`config.mk`:
```
export PLATFORM = ihp-sg13g2
export DESIGN_NAME = fram_arbiter_flat
export DESIGN_NICKNAME = d
export VERILOG_FILES = /design/src/rtl/fram_pkg.sv /design/src/rtl/fram_arbiter_if.sv /design/src/rtl/fram_port_latch.sv /design/src/rtl/fram_arbiter.sv /design/src/flat_wrapper.sv
export SDC_FILE = /design/constraint.sdc
export NUM_CORES = 1
export LEC_CHECK = 0
export BUFFER_PORTS_ARGS = -buffer_cell sg13g2_buf_2
export CELL_PAD_IN_SITES_DETAIL_PLACEMENT = 2
export CELL_PAD_IN_SITES_GLOBAL_PLACEMENT = 2
export CORE_ASPECT_RATIO = 1.4
export CORE_MARGIN = 22
export CORE_UTILIZATION = 36
export CTS_BUF_LIST = sg13g2_buf_16
export CTS_CLUSTER_DIAMETER = 80
export DETAILED_ROUTE_END_ITERATION = 16
export PLACE_DENSITY_LB_ADDON = 0.1
export SLEW_MARGIN = 25
export SYNTH_ARGS = -nofsm -noshare
export SYNTH_HDL_FRONTEND = slang
export SYNTH_HIERARCHICAL = 1
export SYNTH_SLANG_ARGS = --single-unit
```
`constraint.sdc`:
```
create_clock -name clk -period 1.4 [get_ports clk]
set_clock_uncertainty 0.05 [all_clocks]
set_input_delay 0.07 -clock clk [delete_from_list [all_inputs] [get_ports clk]]
set_output_delay 0.07 -clock clk [all_outputs]
set_load 0.05 [all_outputs]
```
`src/rtl/fram_pkg.sv`:
```
// Shared definitions for the two-port FRAM arbiter: widths, port count,
// arbiter FSM encoding and the round-robin pick helper.
package fram_pkg;

  localparam int NUM_PORTS = 2;
  localparam int ADDR_W    = 16;
  localparam int DATA_W    = 32;

  typedef enum logic [1:0] {
    IDLE  = 2'd0,
    ISSUE = 2'd1,
    WAIT  = 2'd2,
    RESP  = 2'd3
  } arb_state_t;

  // Lone pending port wins; on contention the port holding priority wins.
  function automatic logic rr_pick(input logic [NUM_PORTS-1:0] pend, input logic prio);
    logic win;
    if (pend[0] && pend[1]) begin
      win = prio;
    end else begin
      win = pend[1];
    end
    return win;
  endfunction

endpackage

```
`src/rtl/fram_arbiter_if.sv`:
```
// Requester and FRAM-controller signal bundle of the arbiter.
// Handshake: a one-cycle we/re strobe is a request; done is a one-cycle
// completion pulse; busy marks a pending or active transaction.
interface fram_arbiter_if;
  import fram_pkg::*;

  logic [ADDR_W-1:0] m0_addr;
  logic [DATA_W-1:0] m0_wdata;
  logic              m0_we;
  logic              m0_re;
  logic [DATA_W-1:0] m0_rdata;
  logic              m0_done;
  logic              m0_busy;
  logic              m0_err;

  logic [ADDR_W-1:0] m1_addr;
  logic [DATA_W-1:0] m1_wdata;
  logic              m1_we;
  logic              m1_re;
  logic [DATA_W-1:0] m1_rdata;
  logic              m1_done;
  logic              m1_busy;
  logic              m1_err;

  logic [ADDR_W-1:0] fram_address;
  logic [DATA_W-1:0] fram_write_data;
  logic              fram_we;
  logic              fram_re;
  logic [DATA_W-1:0] fram_read_data;
  logic              fram_done;

  modport slave (
    input  m0_addr, m0_wdata, m0_we, m0_re,
    output m0_rdata, m0_done, m0_busy, m0_err,
    input  m1_addr, m1_wdata, m1_we, m1_re,
    output m1_rdata, m1_done, m1_busy, m1_err,
    output fram_address, fram_write_data, fram_we, fram_re,
    input  fram_read_data, fram_done
  );

  modport master (
    output m0_addr, m0_wdata, m0_we, m0_re,
    input  m0_rdata, m0_done, m0_busy, m0_err,
    output m1_addr, m1_wdata, m1_we, m1_re,
    input  m1_rdata, m1_done, m1_busy, m1_err,
    input  fram_address, fram_write_data, fram_we, fram_re,
    output fram_read_data, fram_done
  );

endinterface

```
`src/rtl/fram_port_latch.sv`:
```
// Per-port holding register: captures one request, reports busy, and
// flags strobes that arrive while a transaction is still outstanding.
module fram_port_latch
  import fram_pkg::*;
(
  input  logic              clk,
  input  logic              rst_n,
  input  logic [ADDR_W-1:0] addr,
  input  logic [DATA_W-1:0] wdata,
  input  logic              we,
  input  logic              re,
  input  logic              retire,
  output logic              pending,
  output logic              busy,
  output logic              is_write,
  output logic              err,
  output logic [ADDR_W-1:0] hold_addr,
  output logic [DATA_W-1:0] hold_wdata
);

  logic strobe;
  logic accept;

  assign strobe = we | re;
  // The retiring cycle already counts as free so back-to-back requests chain.
  assign busy   = pending & ~retire;
  assign accept = strobe & ~busy;

  always_ff @(posedge clk or negedge rst_n) begin
    if (!rst_n) begin
      pending    <= 1'b0;
      is_write   <= 1'b0;
      err        <= 1'b0;
      hold_addr  <= '0;
      hold_wdata <= '0;
    end else begin
      err <= strobe & busy;
      if (accept) begin
        pending    <= 1'b1;
        is_write   <= we;
        hold_addr  <= addr;
        hold_wdata <= wdata;
      end else if (retire) begin
        pending <= 1'b0;
      end
    end
  end

endmodule

```
`src/rtl/fram_arbiter.sv`:
```
// Two-requester round-robin arbiter in front of a single FRAM SPI
// controller; one transaction in flight at a time.
module fram_arbiter
  import fram_pkg::*;
(
  input  logic          clk,
  input  logic          rst_n,
  fram_arbiter_if.slave bus,
  output arb_state_t    dbg_state
);

  arb_state_t state, state_n;
  logic       grant, grant_n;
  logic       prio, prio_n;
  logic       pick;

  logic [NUM_PORTS-1:0] pending;
  logic [NUM_PORTS-1:0] busy;
  logic [NUM_PORTS-1:0] is_write;
  logic [NUM_PORTS-1:0] err;
  logic [NUM_PORTS-1:0] retire;
  logic [NUM_PORTS-1:0] in_we;
  logic [NUM_PORTS-1:0] in_re;
  logic [ADDR_W-1:0]    in_addr    [NUM_PORTS];
  logic [DATA_W-1:0]    in_wdata   [NUM_PORTS];
  logic [ADDR_W-1:0]    hold_addr  [NUM_PORTS];
  logic [DATA_W-1:0]    hold_wdata [NUM_PORTS];
  logic [DATA_W-1:0]    rdata_q    [NUM_PORTS];

  assign in_addr[0]  = bus.m0_addr;
  assign in_addr[1]  = bus.m1_addr;
  assign in_wdata[0] = bus.m0_wdata;
  assign in_wdata[1] = bus.m1_wdata;
  assign in_we       = {bus.m1_we, bus.m0_we};
  assign in_re       = {bus.m1_re, bus.m0_re};

  for (genvar p = 0; p < NUM_PORTS; p++) begin : g_port
    assign retire[p] = (state == RESP) && (grant == 1'(p));

    fram_port_latch u_latch (
      .clk        (clk),
      .rst_n      (rst_n),
      .addr       (in_addr[p]),
      .wdata      (in_wdata[p]),
      .we         (in_we[p]),
      .re         (in_re[p]),
      .retire     (retire[p]),
      .pending    (pending[p]),
      .busy       (busy[p]),
      .is_write   (is_write[p]),
      .err        (err[p]),
      .hold_addr  (hold_addr[p]),
      .hold_wdata (hold_wdata[p])
    );
  end

  assign pick = rr_pick(pending, prio);

  always_comb begin
    state_n = state;
    grant_n = grant;
    prio_n  = prio;
    case (state)
      IDLE: begin
        if (|pending) begin
          grant_n = pick;
          prio_n  = ~pick;
          state_n = ISSUE;
        end
      end
      ISSUE:   state_n = WAIT;
      WAIT:    if (bus.fram_done) state_n = RESP;
      RESP:    state_n = IDLE;
      default: state_n = IDLE;
    endcase
  end

  always_ff @(posedge clk or negedge rst_n) begin
    if (!rst_n) begin
      state      <= IDLE;
      grant      <= 1'b0;
      prio       <= 1'b0;
      rdata_q[0] <= '0;
      rdata_q[1] <= '0;
    end else begin
      state <= state_n;
      grant <= grant_n;
      prio  <= prio_n;
      // Write completions leave the port's last read result untouched.
      if ((state == WAIT) && bus.fram_done && !is_write[grant]) begin
        rdata_q[grant] <= bus.fram_read_data;
      end
    end
  end

  // Address and data stay on the bus from ISSUE until fram_done is taken.
  assign bus.fram_address    = ((state == ISSUE) || (state == WAIT)) ? hold_addr[grant]  : '0;
  assign bus.fram_write_data = ((state == ISSUE) || (state == WAIT)) ? hold_wdata[grant] : '0;
  assign bus.fram_we         = (state == ISSUE) &&  is_write[grant];
  assign bus.fram_re         = (state == ISSUE) && !is_write[grant];

  assign bus.m0_rdata = rdata_q[0];
  assign bus.m1_rdata = rdata_q[1];
  assign bus.m0_done  = retire[0];
  assign bus.m1_done  = retire[1];
  assign bus.m0_busy  = busy[0];
  assign bus.m1_busy  = busy[1];
  assign bus.m0_err   = err[0];
  assign bus.m1_err   = err[1];

  assign dbg_state = state;

endmodule

```
`src/flat_wrapper.sv`:
```
// flat-port wrapper written by rule: the top's interface ports become plain ports
module fram_arbiter_flat import fram_pkg::*;
  (clk, rst_n, dbg_state, bus_m0_addr, bus_m0_wdata, bus_m0_we, bus_m0_re, bus_m0_rdata, bus_m0_done, bus_m0_busy, bus_m0_err, bus_m1_addr, bus_m1_wdata, bus_m1_we, bus_m1_re, bus_m1_rdata, bus_m1_done, bus_m1_busy, bus_m1_err, bus_fram_address, bus_fram_write_data, bus_fram_we, bus_fram_re, bus_fram_read_data, bus_fram_done);
  fram_arbiter_if bus_i ();
  input  logic clk;
  input  logic rst_n;
  output arb_state_t dbg_state;
  input wire logic [$bits(bus_i.m0_addr)-1:0] bus_m0_addr;
  input wire logic [$bits(bus_i.m0_wdata)-1:0] bus_m0_wdata;
  input wire logic [$bits(bus_i.m0_we)-1:0] bus_m0_we;
  input wire logic [$bits(bus_i.m0_re)-1:0] bus_m0_re;
  output wire logic [$bits(bus_i.m0_rdata)-1:0] bus_m0_rdata;
  output wire logic [$bits(bus_i.m0_done)-1:0] bus_m0_done;
  output wire logic [$bits(bus_i.m0_busy)-1:0] bus_m0_busy;
  output wire logic [$bits(bus_i.m0_err)-1:0] bus_m0_err;
  input wire logic [$bits(bus_i.m1_addr)-1:0] bus_m1_addr;
  input wire logic [$bits(bus_i.m1_wdata)-1:0] bus_m1_wdata;
  input wire logic [$bits(bus_i.m1_we)-1:0] bus_m1_we;
  input wire logic [$bits(bus_i.m1_re)-1:0] bus_m1_re;
  output wire logic [$bits(bus_i.m1_rdata)-1:0] bus_m1_rdata;
  output wire logic [$bits(bus_i.m1_done)-1:0] bus_m1_done;
  output wire logic [$bits(bus_i.m1_busy)-1:0] bus_m1_busy;
  output wire logic [$bits(bus_i.m1_err)-1:0] bus_m1_err;
  output wire logic [$bits(bus_i.fram_address)-1:0] bus_fram_address;
  output wire logic [$bits(bus_i.fram_write_data)-1:0] bus_fram_write_data;
  output wire logic [$bits(bus_i.fram_we)-1:0] bus_fram_we;
  output wire logic [$bits(bus_i.fram_re)-1:0] bus_fram_re;
  input wire logic [$bits(bus_i.fram_read_data)-1:0] bus_fram_read_data;
  input wire logic [$bits(bus_i.fram_done)-1:0] bus_fram_done;
  assign bus_i.m0_addr = bus_m0_addr;
  assign bus_i.m0_wdata = bus_m0_wdata;
  assign bus_i.m0_we = bus_m0_we;
  assign bus_i.m0_re = bus_m0_re;
  assign bus_m0_rdata = bus_i.m0_rdata;
  assign bus_m0_done = bus_i.m0_done;
  assign bus_m0_busy = bus_i.m0_busy;
  assign bus_m0_err = bus_i.m0_err;
  assign bus_i.m1_addr = bus_m1_addr;
  assign bus_i.m1_wdata = bus_m1_wdata;
  assign bus_i.m1_we = bus_m1_we;
  assign bus_i.m1_re = bus_m1_re;
  assign bus_m1_rdata = bus_i.m1_rdata;
  assign bus_m1_done = bus_i.m1_done;
  assign bus_m1_busy = bus_i.m1_busy;
  assign bus_m1_err = bus_i.m1_err;
  assign bus_fram_address = bus_i.fram_address;
  assign bus_fram_write_data = bus_i.fram_write_data;
  assign bus_fram_we = bus_i.fram_we;
  assign bus_fram_re = bus_i.fram_re;
  assign bus_i.fram_read_data = bus_fram_read_data;
  assign bus_i.fram_done = bus_fram_done;
  fram_arbiter u_core (.clk(clk), .rst_n(rst_n), .bus(bus_i), .dbg_state(dbg_state));
endmodule
```
==> results of run 1 <==
where the power goes:
group	internal (mW)	switching, mW	total, mW
clock network	5.09	1.99	7.08
logic	4.04	6.26	10.3
registers	9.87	0.949	10.8
critical path, delay by kind of cell (launching register included):
| kind | cells | cell delay [ns] |
|---|---|---|
| AOI/OAI and AO/OA | 1 | 0.15 |
| xor gates and xnor gates | 1 | 0.16 |
| buffers and inverters | 3 | 0.42 |
| DFF | 1 | 0.23 |
path summary, 6_finish.rpt:
path,from,to,slack [ns],cells after the start
worst max-delay path,u_core/dbg_state[0]$_DFFE_PN0P_,bus_fram_write_data[11],0.03,5
worst min-delay path,rst_n,u_core/g_port[0].u_latch/err$_DFF_PN0_,0.03,1
worst max register to register,u_core/dbg_state[0]$_DFFE_PN0P_,u_core/g_port[1].u_latch/is_write$_DFFE_PN0P_,0.10,6
worst min register to register,u_core/prio$_DFFE_PN0P_,u_core/grant$_DFFE_PN0P_,0.26,2
max in group asynchronous,rst_n,u_core/bus.m1_rdata[18]$_DFFE_PN0P_,0.69,4
min in group clk,u_core/prio$_DFFE_PN0P_,u_core/grant$_DFFE_PN0P_,0.26,2
sequential cells by signal (all words and copies together), names as in the netlist, 2 cells and up:
register,count
u_core/g_port.u_latch/hold_addr,32
u_core/g_port.u_latch/pending,2
u_core/dbg_state,2
u_core/g_port.u_latch/hold_wdata,64
u_core/bus.m0_rdata,32
u_core/g_port.u_latch/is_write,2
u_core/bus.m1_rdata,32
u_core/g_port.u_latch/err,2
metal layers:
metal / up-vias / wire length, microns
Metal3: 45 / 17600
Metal2: 2856 / 22700
Metal4: 0 / 339
Metal1: 3033 / -
Metal5: - / 0
layout by cell type (no fill, tap or decap), types with 3 or more instances in the layout:
master         count
buf_4             24
mux2_1           162
dfrbpq_1         167
nand2_1          101
buf_8             16
a21oi_1           49
inv_1             14
inv_4              4
dfrbpq_2           3
buf_2            265
nor2_1             5
buf_1             39
nor3_2             3
buf_16            49
dlygate4sd3_1    135
through the flow:
stage / instances / instance area [sq um] / hold WS, ns
finish: 1052 / 20700 / 0.0333
detailed placement: 858 / 16000 / 0.211
global placement: 858 / 16000 / 0.209
global route: 1052 / 20700 / 0.0288
CTS: 1052 / 20500 / 0.0272
floorplan: 546 / 13300 / 0.117
repair_timing:
| action | 4_1_cts | 5_1_grt |
|---|---|---|
| hold endpoints to repair | 166 | 0 |
| gates resized for setup | 16 | 38 |
| hold buffers | 135 | 0 |
| endpoints found under the setup margin | 47 | 55 |
| setup buffers | 0 | 0 |
cell type report:
cell class	instances	share of cell area [%]
sequential	170	40.2
timing repair buffer	479	27.1
clock buffer	49	10.7
clock inverter	11	0.289
multi-input combinational	335	21.2
inverter	8	0.377
cell families after synthesis:
kind of cell / share of synthesized area, %
xor gates and xnor gates: 0.110
and+or+nand+nor: 6.88
buffers and inverters: 3.56
AOI/OAI and AO/OA: 3.86
muxes: 22.3
DFF: 63.3
==> results.json, run 1 <==
{
  "ys_ff_latch": 170,
  "worst-slew-pin-transition_ns": 0.268,
  "numCtsBuffers": 49,
  "fin_ws_ns": 0.0341,
  "grt-ovfl-total": 0,
  "setup_viol": 0,
  "syn_nets": 681,
  "io_pins": 257,
  "synth.most_common_cell": "dfrbpq_1",
  "drv_cap": 0,
  "avgViaCountPerCell": 5.64,
  "fin_util_pct": 57.6,
  "status": "finished with violations",
  "synth.area.top_cells": "dfrbpq_1 (63%), mux2_1 (22%), nand2_1 (5.6%), a21oi_1 (3.5%), buf_8 (1.8%)",
  "period_share_pct": 97.6,
  "cts.sinks": 170,
  "cp-end-kind": "output port",
  "routedWlPerCell_microns": 38.7,
  "syn_avg_cell_area_sq_um": 24.1,
  "wl_microns": 40700,
  "dp_worst_setup_slack_ns": 0.0549,
  "grt_util_metal3_pct": 14.8,
  "clockBufferDepth": 3,
  "rsz0062_at_grt": "true",
  "clk_latency_ns": 0.29,
  "grt_pass1_wl_microns": 59100,
  "ant_nets": 0,
  "rows": 59,
  "die_area_sq_um": 55600,
  "metal4_usage_pct": 0.135,
  "cts_tree": "done",
  "synthDistinctLibCells": 22,
  "p_per_area_nw_per_um2": 1360,
  "required_ns": 1.28,
  "yosys_most_used_dff": "dfrbpq_1",
  "grt_busiest_layer": "Metal2",
  "finalCriticalPeriod_ns": 1.37,
  "slew_violations": 0,
  "ctsHtreeMaxLevel": 5,
  "gp_congestion": 0.573,
  "drt_iter0_drc": 201,
  "multi_input_comb_area_sq_um": 4400,
  "start_util_pct": 36.6,
  "ys_top_cells_by_count": "dfrbpq_1 (170), mux2_1 (162), nand2_1 (101), a21oi_1 (51), buf_1 (16)",
  "grt.total_usage_pct": 9.70,
  "final_nets": 1178,
  "cpMaxStageDelayCell": "dfrbpq_2",
  "drc": 0,
  "slew_headroom_pct": 89.3,
  "dieWidth_microns": 206,
  "n_fill_cell": 1916,
  "first_pass_iters": 4,
  "fmax_ghz": 0.732,
  "antenna_found_initial": 0,
  "clk_pin_slew_ns": 0.02,
  "taps": 0,
  "synth_top_area_share_pct": 63.3,
  "die_y_microns": 270,
  "synth-seq-area-share_pct": 63.3,
  "core_area_sq_um": 36000,
  "grt_start_max_net_pins": 17,
  "crit_path_max_incr_delay_ns": 0.23,
  "setup_tns_ns": 0,
  "hpwl_microns": 27900,
  "crit_arrival_ns": 1.25,
  "ir_drop_mv": 21.7,
  "diodes": 0,
  "yosys_warnings": 6,
  "crit_fanout": 8,
  "drive_above_1_share_pct": 35.4,
  "cts_root_buffer": "buf_16",
  "worstHoldPathType": "in -> async",
  "leakagePower_nw": 1170,
  "timing_hold_violations_final": 0,
  "yosys.area.top_type": "dfrbpq_1",
  "worstSetupPathType": "reg -> out",
  "cp_cell_sequence": "xnor2_1 > buf_8 > buf_2 > a21oi_1 > buf_4",
  "syn_area_sq_um": 13200,
  "drv_fanout": 1,
  "vias": 5934,
  "crit_path_start_kind": "register",
  "first_global_vias": 6838,
  "violations": "max-fanout violations",
  "synthCells": 546,
  "synthToLayoutAreaGrowth_pct": 57.3,
  "io_buffers": 256,
  "grtUsagemetal2_pct": 25.0,
  "seq_area_sq_um": 8330,
  "power_mw": 28.2
}
(Power assumes the default switching activity.)
==> run 2: changes to the inputs <==
==> constraint.sdc (replaced) <==
create_clock -name clk -period 1.4 [get_ports clk]
set_clock_uncertainty 0.05 [all_clocks]
set_input_delay 0.28 -clock clk [delete_from_list [all_inputs] [get_ports clk]]
set_output_delay 0.28 -clock clk [all_outputs]
set_load 0.05 [all_outputs]
==> results.json, run 2 (same netlist as run 1, synthesis figures left out) <==
{
  "placed_cells": 859,
  "cp-startpoint": "u_core/dbg_state[0]$_DFFE_PN0P_",
  "gp_congestion": 0.576,
  "r2r-end": "u_core/g_port[0].u_latch/hold_wdata[3]$_DFFE_PN0P_",
  "cts_tree": "done",
  "fin_ws_ns": -0.0190,
  "reg2reg_slack_ns": 0.09,
  "fmax_ghz": 0.705,
  "cts_root_buffer": "buf_16",
  "fin_util_pct": 55.7,
  "worstRegToRegCells": 9,
  "diodes": 0,
  "top_register": "u_core/g_port.u_latch/hold_wdata",
  "io_pins": 257,
  "violations": "max-fanout violations, negative setup slack",
  "ant_nets": 0,
  "drive_above_1_share_pct": 49.2,
  "worst-slew-pin-transition_ns": 0.291,
  "synthToLayoutAreaGrowth_pct": 52.1,
  "ir_drop_mv": 13.9,
  "grt_pass1_wl_microns": 53800,
  "hpwl_microns": 28700,
  "leakagePower_nw": 1200,
  "die_area_sq_um": 55600,
  "n_fill_cell": 1974,
  "routedWlPerCell_microns": 39.7,
  "worstSetupEndpoint": "bus_fram_write_data[3]",
  "finalCriticalPeriod_ns": 1.42,
  "drc": 0,
  "slew_headroom_pct": 88.4,
  "crit_path_start_kind": "register",
  "drt_iter0_drc": 185,
  "final_cell_mix": "buf_2 (236), dfrbpq_1 (167), mux2_1 (162), nand2_1 (88), buf_8 (74)",
  "seq_area_sq_um": 8330,
  "drv_cap": 0,
  "final_nets": 1059,
  "drv_fanout": 1,
  "p_per_area_nw_per_um2": 1530,
  "holdPathStages": 2,
  "setup_viol": 14,
  "taps": 0,
  "slew_violations": 0,
  "antenna_found_initial": 0,
  "start_util_pct": 36.6,
  "first_global_vias": 6455,
  "status": "finished with violations",
  "rows": 59,
  "vias": 5374,
  "ctsHtreeMaxLevel": 5,
  "die_y_microns": 270,
  "whs_ns": 0.131,
  "grt.total_usage_pct": 8.83,
  "first_pass_iters": 4,
  "multi_input_comb_area_sq_um": 4690,
  "clk_latency_ns": 0.29,
  "setup_tns_ns": -0.139,
  "crit_fanout": 5,
  "io_buffers": 256,
  "ctsHoldBuffers": 0,
  "final_common_cell": "buf_2",
  "crit_arrival_ns": 1.09,
  "clk_pin_slew_ns": 0.02,
  "cp-end-kind": "output port",
  "required_ns": 1.07,
  "cts.sinks": 170,
  "rsz0062_at_grt": "true",
  "largest_reg_flops": 64,
  "timing_hold_violations_final": 0,
  "period_share_pct": 101,
  "dieWidth_microns": 206,
  "clockBufferDepth": 3,
  "grt-ovfl-total": 0,
  "numCtsBuffers": 49,
  "worstHoldPathType": "in -> reg",
  "worstSetupPathType": "reg -> out",
  "core_area_sq_um": 36000,
  "r2r_start": "u_core/dbg_state[1]$_DFFE_PN0P_",
  "wl_microns": 37000,
  "avgViaCountPerCell": 5.76,
  "grt_start_max_net_pins": 17,
  "final_cell_count_no_fill": 933
}
-- run 2: cell types whose count changed in the layout (fill, tap and decap cells not counted), moves of 7 or more --
cell	change
a21oi_1	-45
a21oi_2	+45
buf_1	-12
buf_16	+7
buf_2	-29
buf_4	-8
buf_8	+58
dlygate4sd3_1	-135
nand2_1	-13
nand2_2	+13
-- run 2: power by group --
part / total (mW) / internal, mW / switching [mW]
Combinational: 12.8 / 5.97 / 6.79
Clock: 7.00 / 5.09 / 1.91
Sequential: 10.8 / 9.87 / 0.917
Total: 30.5 / 20.9 / 9.62
-- run 2: repair_timing --
action | CTS | global route
resized for setup | 180 | 29
setup endpoints to repair | 52 | 65
pin swaps | 13 | 2
setup buffers | 10 | 6
-- run 2: per-stage QoR --
step	power (mW)	setup WS, ns	cell area, sq um
floorplan	17.2	-0.124	13400
CTS	30.1	-0.0445	19700
global placement	20.3	0.0230	16200
finish	30.5	-0.0190	20000
detailed placement	20.5	-0.000499	16200
global route	31.7	-0.113	20000
-- run 2: per-layer routing --
metal,vias up,wire [microns],GRT usage (%)
Metal2,2567,20400,22.2
Metal3,16,16500,14.0
Metal1,2791,-,-
Metal5,-,0,0
Metal4,0,104,0
-- run 2: final cells by class --
type | instances | area share [%]
sequential | 170 | 41.6
multi-input combinational | 335 | 23.4
timing repair buffer | 360 | 23.1
clock buffer | 49 | 11.1
inverter | 8 | 0.390
clock inverter | 11 | 0.299
-- run 2: critical path, cell delays in order, from the launching register on --
cell	delay (ns)
dfrbpq_2	0.18
xnor2_1	0.15
buf_2	0.12
buf_8	0.09
buf_16	0.08
a21oi_2	0.08
buf_8	0.11
-- run 2: worst min-delay path by stage --
stage                       startpoint                                            endpoint
2_1_floorplan  u_core/prio$_DFFE_PN0P_                            u_core/grant$_DFFE_PN0P_
3_3_place_gp   u_core/prio$_DFFE_PN0P_                            u_core/grant$_DFFE_PN0P_
3_5_place_dp   u_core/prio$_DFFE_PN0P_                            u_core/grant$_DFFE_PN0P_
4_1_cts                bus_m0_wdata[1]  u_core/g_port[0].u_latch/hold_wdata[1]$_DFFE_PN0P_
5_1_grt                bus_m0_addr[12]  u_core/g_port[0].u_latch/hold_addr[12]$_DFFE_PN0P_
6_report               bus_m0_addr[10]  u_core/g_port[0].u_latch/hold_addr[10]$_DFFE_PN0P_
==> run 3: changes to the inputs <==
Settings changed: CORE_UTILIZATION 36 to 35, SYNTH_HIERARCHICAL 1 to default.
==> results.json, run 3 <==
{
  "yosys_most_used_dff": "dfrbpq_1",
  "crit_fanout": 8,
  "ctsHtreeMaxLevel": 5,
  "design_area_sq_um": 20100,
  "slew_headroom_pct": 89.9,
  "synthCells": 558,
  "final_cell_count_no_fill": 959,
  "antenna_found_initial": 0,
  "drv_cap": 0,
  "largest_reg_flops": 64,
  "crit_top_cell": "buf_4",
  "synthDistinctLibCells": 23,
  "io_pins": 257,
  "grt_pass1_wl_microns": 53400,
  "numCtsBuffers": 49,
  "p_per_area_nw_per_um2": 1480,
  "ys_ff_latch": 170,
  "placed_cells": 878,
  "fmax_ghz": 0.701,
  "synth.most_common_cell": "dfrbpq_1",
  "first_global_vias": 6424,
  "taps": 0,
  "clk_latency_ns": 0.29,
  "crit_path_max_incr_delay_ns": 0.24,
  "hpwl_microns": 29100,
  "die_area_sq_um": 57100,
  "final_common_cell": "buf_2",
  "period_share_pct": 102,
  "synth.area.top_cells": "dfrbpq_1 (63%), mux2_1 (22%), nand2_1 (5.6%), a21oi_1 (3.4%), buf_8 (1.4%)",
  "cts_tree": "done",
  "die_y_microns": 274,
  "clockBufferDepth": 3,
  "rows": 60,
  "combPwrFrac_pct": 41.2,
  "p_int_mw": 20.6,
  "cp_cell_sequence": "buf_4 > buf_4 > nand2_1 > a21oi_2 > buf_8",
  "dieWidth_microns": 208,
  "rsz0062_at_grt": "true",
  "grt.total_usage_pct": 8.53,
  "core_area_sq_um": 37200,
  "ys_top_cells_by_count": "dfrbpq_1 (170), mux2_1 (161), nand2_1 (103), a21oi_1 (50), buf_1 (15)",
  "io_buffers": 256,
  "timing_hold_violations_final": 0,
  "diodes": 0,
  "post_dp_cell_area_sq_um": 16300,
  "gp_congestion": 0.563,
  "clkPwrFrac_pct": 23.6,
  "dp_worst_setup_slack_ns": 0.0299,
  "wl_microns": 37400,
  "crit_path_start_kind": "register",
  "grt-ovfl-total": 0,
  "switchingPower_mw": 9.14,
  "required_ns": 1.07,
  "ant_nets": 0,
  "final_nets": 1086,
  "pwr-share-seq_pct": 35.2,
  "cp-end-kind": "output port",
  "cts.sinks": 170,
  "syn_avg_cell_area_sq_um": 23.7,
  "yosys.area.top_type": "dfrbpq_1",
  "cts_root_buffer": "buf_16",
  "violations": "max-fanout violations, negative setup slack",
  "fin_ws_ns": -0.0268,
  "leakagePower_nw": 1270,
  "worstHoldPathType": "in -> reg",
  "drive_above_1_share_pct": 45.7,
  "start_util_pct": 35.6,
  "drc": 0,
  "drv_fanout": 1,
  "whs_ns": 0.126,
  "synth-seq-area-share_pct": 62.9,
  "top_register": "u_core.g_port.u_latch.hold_wdata",
  "syn_area_sq_um": 13200,
  "grt_start_max_net_pins": 17,
  "status": "finished with violations",
  "setup_viol": 9,
  "p_sw_share_pct": 30.8,
  "vias": 5521,
  "syn_nets": 693,
  "first_pass_iters": 4,
  "avgViaCountPerCell": 5.76,
  "clk_pin_slew_ns": 0.02,
  "yosys_warnings": 1,
  "routedWlPerCell_microns": 38.9,
  "synth_top_area_share_pct": 62.9,
  "drt_iter0_drc": 186,
  "power_mw": 29.7,
  "worstSetupPathType": "reg -> out",
  "slew_violations": 0,
  "finalCriticalPeriod_ns": 1.43,
  "cpMaxStageDelayCell": "dfrbpq_2",
  "fin_util_pct": 54.0,
  "final_cell_mix": "buf_2 (223), dfrbpq_1 (167), mux2_1 (161), nand2_1 (92), buf_8 (75)",
  "crit_arrival_ns": 1.10,
  "setup_tns_ns": -0.110,
  "worst-slew-pin-transition_ns": 0.253,
  "ir_drop_mv": 13.5,
  "synthToLayoutAreaGrowth_pct": 51.8
}
run 3: cell families after synthesis:
logic type / share of synthesized area [%]
buf+inv: 3.86
compound gates: 4.04
mux: 22.1
flops: 62.9
xor+xnor: 0.110
simple gates: 7.07
run 3: path summary, 6_finish.rpt:
path / to / depth (start not counted) / from / slack [ns]
setup / recovery: bus_fram_write_data[22] / 5 / u_core.grant$_DFFE_PN0P_ / -0.03
hold reg to reg: u_core.dbg_state[0]$_DFFE_PN0P_ / 1 / u_core.dbg_state[0]$_DFFE_PN0P_ / 0.24
setup reg to reg: u_core.g_port[1].u_latch.hold_wdata[17]$_DFFE_PN0P_ / 8 / u_core.grant$_DFFE_PN0P_ / 0.04
hold / removal: u_core.g_port[1].u_latch.hold_wdata[11]$_DFFE_PN0P_ / 2 / bus_m1_wdata[11] / 0.13
min in group asynchronous: u_core.g_port[0].u_latch.hold_addr[11]$_DFFE_PN0P_ / 1 / rst_n / 0.25
max in group asynchronous: u_core.g_port[1].u_latch.pending$_DFFE_PN0P_ / 4 / rst_n / 0.38
run 3: worst max-delay path, delay by kind of cell, from the launching register on:
kind | cells | cell delay [ns]
buffers and inverters | 3 | 0.38
and+or+nand+nor | 1 | 0.09
AOI/OAI and AO/OA | 1 | 0.09
DFF | 1 | 0.24
run 3: metal layers:
| metal | GRT usage [%] | wire (microns) | up-vias |
|---|---|---|---|
| Metal1 | - | - | 2853 |
| Metal2 | 20.6 | 19900 | 2662 |
| Metal3 | 14.1 | 17500 | 6 |
| Metal4 | 0 | 4 | 0 |
| Metal5 | 0 | 0 | - |
run 3: what timing repair did:
item,CTS,global route
endpoints found under the setup margin,53,109
hold buffers,0,0
hold endpoints to repair,0,0
pin swaps,2,14
gates resized for setup,157,55
setup buffers,7,15
run 3: area by class of cell:
class | count | area (sq um)
sequential | 170 | 8330
clock inverter | 10 | 54.4
fill | 2068 | 17100
timing repair buffer | 379 | 4720
inverter | 9 | 59.9
clock buffer | 49 | 2220
multi-input combinational | 342 | 4720
run 3: power by group through the flow:
stage,clock (mW),combinational [mW],sequential [mW]
3_5_place_dp,0,9.17,10.5
6_report,7.01,12.2,10.5
2_1_floorplan,0,5.13,11.4
3_3_place_gp,0,9.00,10.4
5_1_grt,7.29,12.8,10.6
4_1_cts,7.07,11.4,10.5
